## src/rtl/sseg_pkg.sv

```systemverilog
// Shared types, constants and segment table for the seven-segment scan controller.
package sseg_pkg;

   typedef enum logic [0:0] {BLANK, DRIVE} scan_state_t;

   localparam logic [7:0] SEG_OFF = 8'hFF;

   // Active-high segments, bit order {g,f,e,d,c,b,a}.
   function automatic logic [6:0] hex_to_seg(input logic [3:0] nib);
      logic [6:0] seg;
      case (nib)
         4'h0:    seg = 7'b0111111;
         4'h1:    seg = 7'b0000110;
         4'h2:    seg = 7'b1011011;
         4'h3:    seg = 7'b1001111;
         4'h4:    seg = 7'b1100110;
         4'h5:    seg = 7'b1101101;
         4'h6:    seg = 7'b1111101;
         4'h7:    seg = 7'b0000111;
         4'h8:    seg = 7'b1111111;
         4'h9:    seg = 7'b1101111;
         4'hA:    seg = 7'b1110111;
         4'hB:    seg = 7'b1111100;
         4'hC:    seg = 7'b0111001;
         4'hD:    seg = 7'b1011110;
         4'hE:    seg = 7'b1111001;
         4'hF:    seg = 7'b1110001;
         default: seg = 7'b0000000;
      endcase
      return seg;
   endfunction

endpackage

```

## src/rtl/sseg_prescaler.sv

```systemverilog
// Digit-slot prescaler: counts 0..REFRESH_DIV-1, flags the last slot cycle
// (slot_end) and the last blanking-guard cycle (guard_done).
module sseg_prescaler #(
   parameter int unsigned REFRESH_DIV  = 50000,
   parameter int unsigned BLANK_CYCLES = 16
) (
   input  logic clk,
   input  logic reset,
   output logic slot_end,
   output logic guard_done
);

   localparam int unsigned CW = $clog2(REFRESH_DIV);

   logic [CW-1:0] cnt_q, cnt_d;

   assign slot_end   = (cnt_q == CW'(REFRESH_DIV - 1));
   assign guard_done = (cnt_q == CW'(BLANK_CYCLES - 1));

   always_comb begin
      cnt_d = slot_end ? '0 : cnt_q + CW'(1);
   end

   always_ff @(posedge clk) begin
      if (reset) begin
         cnt_q <= '0;
      end else begin
         cnt_q <= cnt_d;
      end
   end

endmodule

```

## src/rtl/sseg_scan_ctrl.sv

```systemverilog
// Time-multiplexed scan controller for an N-digit common-anode 7-segment display.
// Define SSEG_LEADING_ZERO_BLANK_EN to blank leading zero digits.
module sseg_scan_ctrl
   import sseg_pkg::*;
#(
   parameter int unsigned N_DIGITS     = 4,
   parameter int unsigned REFRESH_DIV  = 50000,
   parameter int unsigned BLANK_CYCLES = 16
) (
   input  logic                    clk,
   input  logic                    reset,
   input  logic                    load,
   input  logic [4*N_DIGITS-1:0]   hex_in,
   input  logic [N_DIGITS-1:0]     dp_in,
   input  logic [N_DIGITS-1:0]     en_in,
   output logic                    pending_o,
   output logic                    frame_tick_o,
   output logic [N_DIGITS-1:0]     an_o,
   output logic [7:0]              sseg_o
);

   localparam int unsigned IW = $clog2(N_DIGITS);
   localparam logic [IW-1:0] LAST_IDX = IW'(N_DIGITS - 1);

   logic        slot_end;
   logic        guard_done;
   logic        commit;

   scan_state_t   state_q, state_d;
   logic [IW-1:0] idx_q, idx_d;

   logic [N_DIGITS-1:0][3:0] act_hex_q, pend_hex_q;
   logic [N_DIGITS-1:0]      act_dp_q, act_en_q, pend_dp_q, pend_en_q;
   logic                     pend_q;

   logic [N_DIGITS-1:0] an_q, an_d;
   logic [7:0]          sseg_q, sseg_d;
   logic                show;

   sseg_prescaler #(
      .REFRESH_DIV  (REFRESH_DIV),
      .BLANK_CYCLES (BLANK_CYCLES)
   ) u_prescaler (
      .clk        (clk),
      .reset      (reset),
      .slot_end   (slot_end),
      .guard_done (guard_done)
   );

   // Commit point: last slot of the frame, as the index wraps to digit 0.
   assign commit = !reset && (state_q == DRIVE) && slot_end && (idx_q == LAST_IDX);

   always_comb begin
      state_d = state_q;
      idx_d   = idx_q;
      unique case (state_q)
         BLANK: begin
            if (guard_done) state_d = DRIVE;
         end
         DRIVE: begin
            if (slot_end) begin
               state_d = BLANK;
               idx_d   = (idx_q == LAST_IDX) ? '0 : idx_q + IW'(1);
            end
         end
         default: state_d = BLANK;
      endcase
   end

`ifdef SSEG_LEADING_ZERO_BLANK_EN
   logic [N_DIGITS-1:0] lz_blank;
   logic                lz_above;

   // lz_above: every digit above the current one is zero or disabled.
   always_comb begin
      lz_blank = '0;
      lz_above = 1'b1;
      for (int i = N_DIGITS - 1; i > 0; i--) begin
         lz_blank[i] = lz_above && (act_hex_q[i] == 4'h0);
         lz_above    = lz_above && ((act_hex_q[i] == 4'h0) || !act_en_q[i]);
      end
   end
`endif

   always_comb begin
      an_d   = '1;
      sseg_d = SEG_OFF;
      show   = 1'b0;
      if (state_q == DRIVE) begin
         show   = act_en_q[idx_q];
         sseg_d = ~{act_dp_q[idx_q], hex_to_seg(act_hex_q[idx_q])};
`ifdef SSEG_LEADING_ZERO_BLANK_EN
         if (lz_blank[idx_q]) begin
            show = act_en_q[idx_q] & act_dp_q[idx_q];
            if (act_dp_q[idx_q]) sseg_d = 8'h7F;
         end
`endif
         if (show) an_d[idx_q] = 1'b0;
      end
   end

   always_ff @(posedge clk) begin
      if (reset) begin
         state_q    <= BLANK;
         idx_q      <= '0;
         act_hex_q  <= '0;
         act_dp_q   <= '0;
         act_en_q   <= '0;
         pend_hex_q <= '0;
         pend_dp_q  <= '0;
         pend_en_q  <= '0;
         pend_q     <= 1'b0;
         an_q       <= '1;
         sseg_q     <= SEG_OFF;
      end else begin
         state_q <= state_d;
         idx_q   <= idx_d;
         an_q    <= an_d;
         sseg_q  <= sseg_d;
         if (commit && load) begin
            act_hex_q <= hex_in;
            act_dp_q  <= dp_in;
            act_en_q  <= en_in;
            pend_q    <= 1'b0;
         end else if (commit && pend_q) begin
            act_hex_q <= pend_hex_q;
            act_dp_q  <= pend_dp_q;
            act_en_q  <= pend_en_q;
            pend_q    <= 1'b0;
         end else if (load) begin
            pend_hex_q <= hex_in;
            pend_dp_q  <= dp_in;
            pend_en_q  <= en_in;
            pend_q     <= 1'b1;
         end
      end
   end

   assign pending_o    = pend_q;
   assign frame_tick_o = commit;
   assign an_o         = an_q;
   assign sseg_o       = sseg_q;

endmodule

```

## config.mk

```make
export PLATFORM = asap7
export DESIGN_NAME = sseg_scan_ctrl
export DESIGN_NICKNAME = d
export VERILOG_FILES = /design/src/rtl/sseg_pkg.sv /design/src/rtl/sseg_prescaler.sv /design/src/rtl/sseg_scan_ctrl.sv
export SDC_FILE = /design/constraint.sdc
export NUM_CORES = 1
export LEC_CHECK = 0
export BUFFER_PORTS_ARGS = -buffer_cell BUFx2_ASAP7_75t_R
export CAP_MARGIN = 20
export CELL_PAD_IN_SITES_DETAIL_PLACEMENT = 1
export CELL_PAD_IN_SITES_GLOBAL_PLACEMENT = 1
export CORE_MARGIN = 2.5
export CORE_UTILIZATION = 40
export CORNER = BC
export DETAILED_ROUTE_END_ITERATION = 7
export PLACE_DENSITY_LB_ADDON = 0.12
export SYNTH_ARGS = -nofsm -noshare
export SYNTH_HDL_FRONTEND = slang
export SYNTH_SLANG_ARGS = --single-unit
```

## constraint.sdc

```tcl
# times in ps, capacitances in fF
create_clock -name clk -period 250 [get_ports clk]
set_input_delay 25 -clock clk [delete_from_list [all_inputs] [get_ports clk]]
set_output_delay 25 -clock clk [all_outputs]
set_load 2 [all_outputs]
```

== After elaboration in Yosys (flattened, before gate mapping) ==
Memories as Yosys holds them, arrays and structs flattened.
Index checks and enable logic that the tools add are counted.
Word-level totals
  memory bits (read-only): 112
  output and inout port bits: 14
  memories kept: 1
  input port bits: 27
  register bits after elaboration: 80
Cells by class
  eq/ne operators: 3
  reduce and logical (&&, ||, !) cells: 14
  $add $sub $neg: 2
  bitwise operators: 6
  multiplexer cells: 19
  order comparisons: 2
Memory list
  (no name shown): depth 16, bits a word 7, read ports 1, clocked after Yosys merged registers in 0, wr ports 0, RTL line sseg_pkg.sv:11  | case (nib)
Operators by type and width (count)
  16-bit 2-to-1 mux: 2
  4-bit 2-to-1 mux: 5
  16-bit by 1-bit adder with 16-bit output, second input constant: 1
  16-bit == test, second input constant: 1
  16-bit by 4-bit == test with 1-bit output, second input constant: 1
  4-bit binary-select mux with 2-bit select: 1
  8-bit NOT: 1
  7-bit 2-to-1 mux: 1
  1-bit logical AND: 6
  3-bit OR reduction: 2
  1-bit 2-to-1 mux: 5
  1-bit binary-select mux with 2-bit select: 2
  1-bit NOT: 4
  4-bit NOT: 1
  2-bit OR reduction: 2
  2-bit by 3-bit < comparator with 1-bit output, second input constant: 1
  3-bit AND reduction: 1
  2-bit by 1-bit adder with 2-bit output, second input constant: 1
  1-bit demux with 2-bit select: 1
  2-bit == test, second input constant: 1
  2-bit by 1-bit >= comparator with 1-bit output, second input constant: 1
  2-bit 2-to-1 mux: 1
  1-bit one-hot mux with 2 select lines: 1
  2-bit AND reduction: 1
  2 further kinds: 2

== Longest topological paths before layout ==
Gate-level depths: netlist of the first run.
  depth in word-level cells: 7
  depth in mapped cells: 8
  gate-level depth less buffers: 5

== Cells and area by module ==
Synthesis of the first run repeated with hierarchy kept, for this count alone.
Unflattened totals
  cells, all modules: 390
  area total of the unflattened synthesis: 55.317 um2
By module, submodules not included
  sseg_scan_ctrl: cells each 313, area an instance 44.440 um2, times used 1
  sseg_prescaler: cells each 77, area an instance 10.877 um2, times used 1

== Worst setup path before layout of the first run ==
OpenSTA, ideal clock, no wires.
  kind: reg-to-reg
  start: reg u_prescaler.cnt_q[0]
  end: reg act_hex_q[2] in the netlist's numbering
  clock period less this slack: 220.0 ps
  slack: 30.0 ps
  arrival: 204.8 ps
  cell stages (with the launch flop): 9
  path buffers: 3
  required time: 234.7 ps
  cell sequence: DFFHQNx1 > OR4x1 > BUFx6f > OR2x6 > OR5x1 > BUFx6f > BUFx12f > NAND2x1 > AO32x2
On the way
  longest elaborated chain between the ends: 5
  elaborated cells on any way between the ends: 7
RTL lines
  from (decl): RTL line sseg_prescaler.sv:15  | logic [CW-1:0] cnt_q, cnt_d;
  from (signal assigned): RTL line sseg_prescaler.sv:28  | cnt_q <= cnt_d;
  16-bit == test (*): RTL line sseg_prescaler.sv:17  | assign slot_end = (cnt_q == CW'(REFRESH_DIV - 1));
  1-bit logical AND (*) (2 in a row): RTL line sseg_scan_ctrl.sv:51  | assign commit = !reset && (state_q == DRIVE) && slot_end && (idx_q == LAST_IDX);
  1-bit logical AND (on tied branches): RTL line sseg_scan_ctrl.sv:120, sseg_scan_ctrl.sv:125
  16-bit 2-to-1 mux / 2-bit nonzero test (equally long branches)
  to (signal assigned): RTL line sseg_scan_ctrl.sv:121  | act_hex_q <= hex_in;
  to (signal assigned): RTL line sseg_scan_ctrl.sv:126  | act_hex_q <= pend_hex_q;
  to (decl): RTL line sseg_scan_ctrl.sv:32  | logic [N_DIGITS-1:0][3:0] act_hex_q, pend_hex_q;
Every way passes the cells marked *; elsewhere a longest branch is shown, timed or not.
A chain may end at the register's enable or synchronous reset.

== Worst setup path after layout of the first run ==
  start: reg u_prescaler.cnt_q[0]
  end: out frame_tick_o
On the way
  longest elaborated chain between the ends: 3
RTL lines
  16-bit == test: RTL line sseg_prescaler.sv:17
  1-bit logical AND (2 in a row): RTL line sseg_scan_ctrl.sv:51
  to (decl): RTL line sseg_scan_ctrl.sv:17  | output logic frame_tick_o,
Every way passes these cells.

==> impl_metrics.yaml, run 1 <==
final_layout:
  multiInputGateArea_um2: 28.0
  mostFrequentLayoutCells: "80 x DFFHQNx1, 70 x INVx1, 69 x NAND2x1"
  fillCellCount: 932
  layout_commonest_cell: "DFFHQNx1"
  final_layout_size_suffix_gt1_share_pct: 31.2
  seq_area_um2: 23.3
  nets: 522
  final_core_util_pct: 46.7
  areaGrowthSynthToFinish_pct: 13.2
  antenna_cells_inserted: 0
detailed_routing:
  drt-vias-per-instance: 6.42
  drt-pass1-iter-count: 3
  drt_drc_violations_left: 0
  drt-wirelength-per-cell_um: 1.95
  finalWirelength_um: 1140
  drt_iter0_drc: 98
  post_detailed_route_count_of_antenna_violating_nets: 0
  vias: 3764
die:
  die-height_um: 16.9
  core_um2: 137
  io_pins: 41
  die_area_um2: 286
  initial_utilization_pct: 41.3
  die-width_um: 16.9
  placementRows: 43
critical_path:
  crit_path_end_kind: "primary output"
  slowest_stage: "DFFHQNx1"
  worstPathArrival_ps: 213
  critPathKind: "flip-flop to primary output"
  critical-path-top-cell-by-count: "OR4x1"
  critical_path.max_fanout: 6
  worstSetupStartpointType: "flip-flop"
  crit_path_max_cell_delay_ps: 51
  timing.critical_path.required_ps: 225
  cp_cell_sequence: "OR4x1 > OR2x6 > OR4x1 > INVx1 > BUFx2"
timing:
  finalSetupViolations: 0
  final.min_clock_period_ps: 238
  setup_tns_ps: 0
  hold_ws_ps: 1.99
  maxSlewViolCount: 0
  post_route_clock_period_utilization_pct: 95.1
  setup_repair_after_global_routing_missed_its_margin: "no"
  final.setup_skew_ps: 3.03
  max_freq_ghz: 4.21
  timing_worst_slew_pin_value_ps: 80.0
  slew-limit-headroom_pct: 75.0
  final-hold-violation-count: 0
min_path:
  holdCritPathClass: "input pin to flip-flop"
global_route:
  grt_start_max_net_pins: 29
  gr-total-overflow: 0
  vias_in_the_first_global_route: 3976
  wire_length_of_the_first_global_routing_pass_um: 1890
  globalRouteTotalUtil_pct: 5.10
synth:
  synth_top_cell_area_share_pct: 41.2
  netlist_instances: 434
  yosysWarningCount: 1
  syn_nets: 461
  post_synthesis_instance_area_um2: 56.6
  sequential_to_total_area_share_from_yosys_stat_pct: 41.2
  synth.area.top_cells: "DFFHQNx1 41%, NAND2x1 11%, INVx1 5.4%"
  synth.ff_latch_count: 80
  ys_types: 35
  yosys.area.top_type: "DFFHQNx1"
  syn_area_per_cell_um2: 0.131
pwr:
  p_leak_nw: 39.2
  max-vdd-ir-drop_uv: 3720
  power_per_cell_area_mw_per_mm2: 13900
place:
  hpwl_um: 821
  buffer_ports.inserted: 40
  place_congestion: 0.522
cts:
  ctsLongestPathBuffers: 2
  cts.htree.levels: 3
  cts_root_buf: "BUFx4"
  cts_tree: "built"
  tritoncts_buffer_count: 9
  postCtsSetupRepairBufs: 0
  clk_pin_slew_worst_paths_ps: 18
  post_cts.resized_instances: 0
  cts.sinks: 80
  clock_latency_ps: 48
job:
  cap_viol_max_count: 0
outcome:
  status: "completed"
area by class of cell:
class	count	share of cell area [%]
multi-input cells	262	43.6
flip-flops and latches	80	36.4
repair buffers	72	8.73
inverters	70	4.78
well taps	86	3.91
clock buffers	14	2.32
clock inverters	2	0.227
what timing repair did:
item / in CTS / in global routing
hold buffers: 19 / 1
endpoints found under the setup margin: 0 / 0
endpoints found under the hold margin: 19 / 1
sequential cells by signal, indices dropped and copies added (netlist names):
signal / flops
act_dp_q: 4
act_en_q: 4
act_hex_q: 16
an_o: 4
idx_q: 2
pend_dp_q: 4
pend_en_q: 4
pend_hex_q: 16
pending_o: 1
sseg_o: 8
state_q: 1
u_prescaler.cnt_q: 16
per-stage QoR:
step                      cells  power, W  setup WS, ps  area [µm²]
after detailed placement    550  0.000594          21.7        61.0
after global placement      550  0.000593          24.0        61.0
after floorplan             434  0.000578          30.0        56.6
final                       586  0.000891          12.3        64.1
after global routing        586  0.000920          1.69        64.1
after CTS                   585  0.000899          9.59        64.0
synth_stat cells (all sizes together):
| master | instances |
|---|---|
| AND3 | 17 |
| MAJ | 1 |
| AOI22 | 3 |
| OA21 | 1 |
| AND4 | 4 |
| NOR3 | 1 |
| AOI21 | 24 |
| NOR2 | 5 |
| AND5 | 1 |
| BUF | 22 |
| AO22 | 1 |
| OAI21 | 7 |
| OR2 | 11 |
| OA22 | 1 |
| OA211 | 9 |
| OA31 | 1 |
| DFFHQN | 80 |
| OR5 | 4 |
| AOI211 | 4 |
| XOR2 | 4 |
| OR4 | 9 |
| AO211 | 6 |
| AND2 | 12 |
| XNOR2 | 1 |
| OR3 | 11 |
| AO221 | 2 |
| INV | 70 |
| OAI22 | 1 |
| AO21 | 28 |
| NAND2 | 69 |
| AO32 | 24 |
critical path: cells and delay by family (launching register included):
| kind | cells | cell delay (ps) |
|---|---|---|
| AND/OR/NAND/NOR | 3 | 90 |
| flip-flops | 1 | 51 |
| buffers and inverters | 2 | 23 |
cell families after synthesis:
| logic type | after synthesis | share of synthesized area [%] |
|---|---|---|
| AO/OA/AOI/OAI | 112 | 24.3 |
| buffers and inverters | 92 | 9.42 |
| XOR/XNOR | 5 | 1.42 |
| flip-flops | 80 | 41.2 |
| adder cells (fa/ha/maj) | 1 | 0.232 |
| AND/OR/NAND/NOR | 144 | 23.4 |
routing by layer:
metal / wire length, µm / up-vias / GRT usage, % / share of wire, %
M7: 0 / - / 0 / 0
M6: 0 / 0 / 0 / 0
M5: 52 / 0 / 2.03 / 4.5
M4: 57 / 39 / 1.93 / 5.0
M3: 551 / 81 / 10.3 / 48
M2: 482 / 2048 / 10.6 / 42
M1: - / 1596 / - / -
final timing paths:
check,start,end,slack (ps),cells after the start
setup reg to reg,idx_q[0]$_SDFFE_PP0P_,sseg_o[3]$_SDFF_PP1_,21,6
setup / recovery,u_prescaler.cnt_q[0]$_SDFF_PP0_,frame_tick_o,12,5
hold / removal,en_in[1],pend_en_q[1]$_SDFFE_PP0P_,2,4
hold reg to reg,pend_dp_q[3]$_SDFFE_PP0P_,pend_dp_q[3]$_SDFFE_PP0P_,37,1
where the power goes:
group	internal, W	total (W)	switching (W)	leakage, nW
Sequential	0.000492	0.000504	0.0000118	12.6
Combinational	0.0000374	0.0000785	0.0000411	25.4
Clock	0.000142	0.000308	0.000167	1.23
No activity file was read; power rests on OpenSTA's default activity.
==> run 2: changes to the inputs <==
==> constraint.sdc (replaced) <==
# times in ps, capacitances in fF
create_clock -name clk -period 250 [get_ports clk]
set_input_delay 12.5 -clock clk [delete_from_list [all_inputs] [get_ports clk]]
set_output_delay 12.5 -clock clk [all_outputs]
set_load 2 [all_outputs]
==> run 2 against run 1 <==
First-iteration DRC count decreased by 12%; critical path depth is 1 higher; sequential power hardly changed; worst hold slack worse by 0.28 ps; largest power group unchanged.
==> impl_metrics.yaml, run 2 (synthesis gave the netlist of run 1 again) <==
timing:
  post_route_clock_period_utilization_pct: 92.1
  setup_repair_after_global_routing_missed_its_margin: "no"
  maxSlewViolCount: 0
  finalSetupViolations: 0
  timing_worst_slew_pin_value_ps: 80.4
  max_freq_ghz: 4.34
  final.min_clock_period_ps: 230
  final-hold-violation-count: 0
  final.setup_skew_ps: 3.57
  setup_tns_ps: 0
  slew-limit-headroom_pct: 74.9
job:
  cap_viol_max_count: 0
critical_path:
  timing.critical_path.required_ps: 288
  crit_path_end_kind: "flip-flop"
  worst-r2r-cell-count: 6
  timing.rr.start: "idx_q[0]$_SDFFE_PP0P_"
  worstSetupStartpointType: "flip-flop"
  worstPathArrival_ps: 268
  critical_path.max_fanout: 21
  critPathKind: "flip-flop to flip-flop"
  regToRegSetupSlack_ps: 20
  r2r-end: "sseg_o[3]$_SDFF_PP1_"
cts:
  postCtsSetupRepairBufs: 0
  cts.htree.levels: 3
  clock_latency_ps: 49
  cts.hold.buffers_added: 47
  tritoncts_buffer_count: 9
  cts_root_buf: "BUFx4"
  clk_pin_slew_worst_paths_ps: 18
  cts_tree: "built"
  post_cts.resized_instances: 0
  ctsLongestPathBuffers: 2
  cts.sinks: 80
global_route:
  grt_start_max_net_pins: 29
  wire_length_of_the_first_global_routing_pass_um: 1920
  vias_in_the_first_global_route: 4082
  globalRouteTotalUtil_pct: 5.19
  gr-total-overflow: 0
min_path:
  hold-path-cell-count: 5
  worstHoldEndpoint: "pend_en_q[0]$_SDFFE_PP0P_"
  hold_path.startpoint: "en_in[0]"
  holdCritPathClass: "input pin to flip-flop"
detailed_routing:
  post_detailed_route_count_of_antenna_violating_nets: 0
  drt_drc_violations_left: 0
  finalWirelength_um: 1170
  route.layer.m2.wl_um: 487
  drt-pass1-iter-count: 6
  top_layer: "M5"
  drt_iter0_drc: 86
  vias: 3915
  wl_m3_um: 568
  m4_wirelength_um: 59
  drt-vias-per-instance: 6.38
  drt-wirelength-per-cell_um: 1.91
final_layout:
  seq_area_um2: 23.3
  mostFrequentLayoutCells: "91 x BUFx2, 80 x DFFHQNx1, 70 x INVx1"
  antenna_cells_inserted: 0
  areaGrowthSynthToFinish_pct: 16.8
  layout_top_registers: "act_hex_q x16, pend_hex_q x16, u_prescaler.cnt_q x16"
  nets: 550
  final_layout_size_suffix_gt1_share_pct: 34.8
  multiInputGateArea_um2: 28.0
  layout_commonest_cell: "BUFx2"
  instances_no_fill: 614
  fillCellCount: 941
die:
  core_um2: 137
  die-height_um: 16.9
  placementRows: 43
  die_area_um2: 286
  io_pins: 41
  initial_utilization_pct: 41.3
  die-width_um: 16.9
place:
  place.detailed.instances: 550
  hpwl_um: 821
  place_congestion: 0.522
  buffer_ports.inserted: 40
pwr:
  max-vdd-ir-drop_uv: 3940
  power_per_cell_area_mw_per_mm2: 13600
  p_leak_nw: 40.4
outcome:
  status: "completed"
run 2: critical path, cell delays in order (launching register included):
cell and delay (ps):
DFFHQNx1 39, BUFx3 28, INVx1 40, AOI211x1 35
OR4x1 41, OR2x2 22, AOI22x1 10
run 2: report_power, final:
part	total (W)	internal, W	switching (W)	leakage, nW
clock	0.000309	0.000142	0.000168	1.23
combinational	0.0000881	0.0000446	0.0000434	26.6
sequential	0.000504	0.000492	0.0000118	12.6
run 2: worst max-delay path by stage:
| stage | slack, ps | end | depth (start not counted) | start |
|---|---|---|---|---|
| after floorplan | 30 | act_hex_q[2]$_SDFFE_PP0P_ | 8 | u_prescaler.cnt_q[0]$_SDFF_PP0_ |
| after global placement | 24 | pend_hex_q[10]$_SDFFE_PP0P_ | 5 | u_prescaler.cnt_q[8]$_SDFF_PP0_ |
| after detailed placement | 22 | sseg_o[3]$_SDFF_PP1_ | 6 | idx_q[0]$_SDFFE_PP0P_ |
| after CTS | 21 | sseg_o[3]$_SDFF_PP1_ | 6 | idx_q[0]$_SDFFE_PP0P_ |
| after global routing | 9 | sseg_o[3]$_SDFF_PP1_ | 6 | idx_q[0]$_SDFFE_PP0P_ |
| final | 20 | sseg_o[3]$_SDFF_PP1_ | 6 | idx_q[0]$_SDFFE_PP0P_ |
run 2: metal layers:
| layer | vias up | GRT usage, % |
|---|---|---|
| M1 | 1652 | - |
| M2 | 2122 | 10.8 |
| M3 | 102 | 10.5 |
| M4 | 39 | 1.76 |
| M5 | 0 | 2.16 |
| M6 | 0 | 0 |
| M7 | - | 0 |
run 2: cell type report:
class	count	share of cell area, %
Multi-Input combinational cell	262	42.3
Sequential cell	80	35.3
Timing Repair Buffer	100	11.5
Inverter	70	4.63
Tap cell	86	3.79
Clock buffer	14	2.25
Clock inverter	2	0.220
run 2: metrics by stage:
stage	hold slack [ps]	setup slack (ps)	utilization (%)	cell area [µm²]	power, W
global placement	37.2	24.0	44.4	61.0	0.000593
CTS	0.140	21.0	48.1	66.1	0.000909
detailed placement	37.6	21.7	44.4	61.0	0.000594
floorplan	26.3	30.0	-	56.6	0.000578
global route	0.613	9.31	48.2	66.1	0.000929
finish	1.71	19.7	48.2	66.1	0.000901
==> run 3: changes to the inputs <==
--- a/config.mk
+++ b/config.mk
@@ -16,4 +16,6 @@
 export PLACE_DENSITY_LB_ADDON = 0.12
 export SYNTH_ARGS = -nofsm -noshare
 export SYNTH_HDL_FRONTEND = slang
+export SYNTH_HIERARCHICAL = 1
+export SYNTH_MINIMUM_KEEP_SIZE = 0
 export SYNTH_SLANG_ARGS = --single-unit
==> run 3 against run 2 <==
Fmax is 4.1% lower; synthesized cell count is 10% lower; register-to-register slack worse by 9 ps; clock-buffer cell count is 1 lower; cell area is 0.40% higher; setup slack worse by 9.9 ps; wire length is 4.0% lower; sequential power hardly changed; worst hold slack better by 0.65 ps; critical path type is now flip-flop to primary output.
==> impl_metrics.yaml, run 3 <==
outcome:
  status: "completed"
min_path:
  hold_path.startpoint: "hex_in[1]"
  holdCritPathClass: "input pin to flip-flop"
pwr:
  cellInternalPower_w: 0.000747
  portion_of_total_power_attributed_to_the_clock_network_pct: 37.8
  power_per_cell_area_mw_per_mm2: 14600
  total_switching_power_w: 0.000221
  max-vdd-ir-drop_uv: 4660
  switching_share_of_power_pct: 22.9
  fin_total_pwr_w: 0.000969
  power_frac_seq_pct: 51.7
  combPwrFrac_pct: 10.5
  p_leak_nw: 43.0
detailed_routing:
  top_layer: "M5"
  post_detailed_route_count_of_antenna_violating_nets: 0
  finalWirelength_um: 1130
  drt-pass1-iter-count: 3
  drt_iter0_drc: 152
  vias: 3861
  drt-vias-per-instance: 6.68
  drt_drc_violations_left: 0
  wl_m3_um: 510
  drt-wirelength-per-cell_um: 1.95
  m4_wirelength_um: 73
  route.layer.m2.wl_um: 490
place:
  placedInstanceArea_um2: 60.6
  place_congestion: 0.529
  hpwl_um: 805
  buffer_ports.inserted: 40
timing:
  setup_tns_ps: 0
  post_route_clock_period_utilization_pct: 96.1
  hold_ws_ps: 2.35
  timing_worst_slew_pin_value_ps: 128
  max_freq_ghz: 4.16
  final.min_clock_period_ps: 240
  final.setup_skew_ps: 2.64
  maxSlewViolCount: 0
  setup_repair_after_global_routing_missed_its_margin: "no"
  final-hold-violation-count: 0
  finalSetupViolations: 0
  slew-limit-headroom_pct: 60.1
synth:
  post_synthesis_instance_area_um2: 55.3
  share_of_the_synthesized_netlist_area_taken_by_xor_and_xnor_gates_pct: 1.16
  synth_comb_area_leader: "compound AO/OA/AOI/OAI gates"
  synth-simple-area-share_pct: 23.1
  async_flop_share_pct: 0
  syn_nets: 417
  synth.area.top_cells: "DFFHQNx1 42%, NAND2x1 10%, OA211x2 7.4%"
  sequential_to_total_area_share_from_yosys_stat_pct: 42.2
  yosysWarningCount: 33
  yosys.area.top_type: "DFFHQNx1"
  synth.cells.most_frequent: "80 x DFFHQNx1, 63 x NAND2x1, 35 x OA211x2"
  synth_compound_area_share_pct: 26.5
  ys_types: 39
  synth_top_flop_cell: "DFFHQNx1"
  synth_fa_ha_area_share_pct: 0.237
  netlist_instances: 390
  syn_area_per_cell_um2: 0.142
  synth.most_common_cell: "DFFHQNx1"
  synth_top_cell_area_share_pct: 42.2
  synth.ff_latch_count: 80
cts:
  cts_tree: "built"
  clk_pin_slew_worst_paths_ps: 18
  cts.htree.levels: 3
  ctsLongestPathBuffers: 2
  tritoncts_buffer_count: 9
  cts_root_buf: "BUFx4"
  clock_latency_ps: 47
  cts.sinks: 80
critical_path:
  regToRegSetupSlack_ps: 11
  timing.critical_path.required_ps: 238
  timing.rr.start: "u_prescaler/cnt_q[4]$_SDFF_PP0_"
  critical_path.startpoint: "u_prescaler/cnt_q[4]$_SDFF_PP0_"
  critPathKind: "flip-flop to primary output"
  crit_path_end_kind: "primary output"
  critical_path.max_fanout: 3
  worstPathArrival_ps: 228
  worstSetupStartpointType: "flip-flop"
final_layout:
  finalInstanceArea_um2: 66.4
  final_core_util_pct: 50.0
  nets: 518
  seq_area_um2: 23.4
  mostFrequentLayoutCells: "90 x BUFx2, 78 x DFFHQNx1, 63 x NAND2x1"
  layout_commonest_cell: "BUFx2"
  areaGrowthSynthToFinish_pct: 20.1
  fillCellCount: 891
  layout_top_registers: "act_hex_q x16, pend_hex_q x16, u_prescaler/cnt_q x16"
  final_layout_size_suffix_gt1_share_pct: 47.0
  multiInputGateArea_um2: 28.3
  antenna_cells_inserted: 0
global_route:
  gr-total-overflow: 0
  wire_length_of_the_first_global_routing_pass_um: 1840
  vias_in_the_first_global_route: 3840
  globalRouteTotalUtil_pct: 4.94
  grt_start_max_net_pins: 29
die:
  placementRows: 42
  die_area_um2: 281
  die-height_um: 16.8
  die-width_um: 16.8
  initial_utilization_pct: 41.6
  core_um2: 133
  io_pins: 41
job:
  cap_viol_max_count: 0
==> run 3: cell count changes after synthesis, sizes merged, moves of 18 or more <==
| cell | before | now |
|---|---|---|
| AO21 | 28 | 10 |
| AO32 | 24 | 1 |
| AOI21 | 24 | 1 |
| INV | 70 | 24 |
| OA21 | 1 | 21 |
| OA211 | 9 | 35 |
| OAI22 | 1 | 21 |
==> run 3: cell type report <==
type | count | area share [%]
timing repair buffer | 117 | 13.9
sequential | 80 | 35.2
clock buffer | 13 | 2.85
inverter | 24 | 1.71
clock inverter | 1 | 0.110
tap | 84 | 3.69
multi-input combinational | 259 | 42.6
==> run 3: cell families after synthesis <==
kind of cell             count (synthesis)
buffers and inverters                   51
flip-flops                              80
AO/OA/AOI/OAI                          115
XOR/XNOR                                 4
adder cells (fa/ha/maj)                  1
AND/OR/NAND/NOR                        139
==> run 3: worst paths after layout <==
path,to,cells past startpoint
setup reg to reg,pend_hex_q[2]$_SDFFE_PP0P_,10
setup / recovery,frame_tick_o,8
hold / removal,act_hex_q[1]$_SDFFE_PP0P_,5
hold reg to reg,act_en_q[0]$_SDFFE_PP0P_,1
==> run 3: stage by stage <==
stage	worst slack [ps]	cells
6_report	9.81	578
5_1_grt	0.813	578
4_1_cts	2.86	576
3_5_place_dp	2.66	513
3_3_place_gp	6.87	513
2_1_floorplan	-0.869	390
==> run 3: timing repair <==
item,in CTS,in global routing
setup endpoints to repair,1,1
hold endpoints to repair,48,2
setup buffers,1,0
pin swaps,1,0
cloned,0,0
hold buffers,48,2
gates resized for setup,0,4
==> run 3: routing by layer <==
layer,vias up,GRT usage (%)
M1,1591,-
M2,2119,11.3
M3,111,9.17
M4,40,1.65
M5,0,1.96
M6,0,0
M7,-,0
==> run 3: power groups by stage <==
stage / clock [W] / sequential, W / combinational (W)
finish: 0.000366 / 0.000501 / 0.000102
global route: 0.000387 / 0.000501 / 0.000106
CTS: 0.000373 / 0.000501 / 0.000101
detailed placement: 0 / 0.000519 / 0.0000845
global placement: 0 / 0.000519 / 0.0000840
floorplan: 0 / 0.000519 / 0.0000673
==> run 3: worst max-delay path, stage by stage, from the launching register on <==
cell,delay (ps)
DFFHQNx2,43
AND4x1,23
AND4x1,26
AND2x4,17
INVx2,5
OR5x1,29
BUFx3,18
INVx3,6
BUFx6f,12
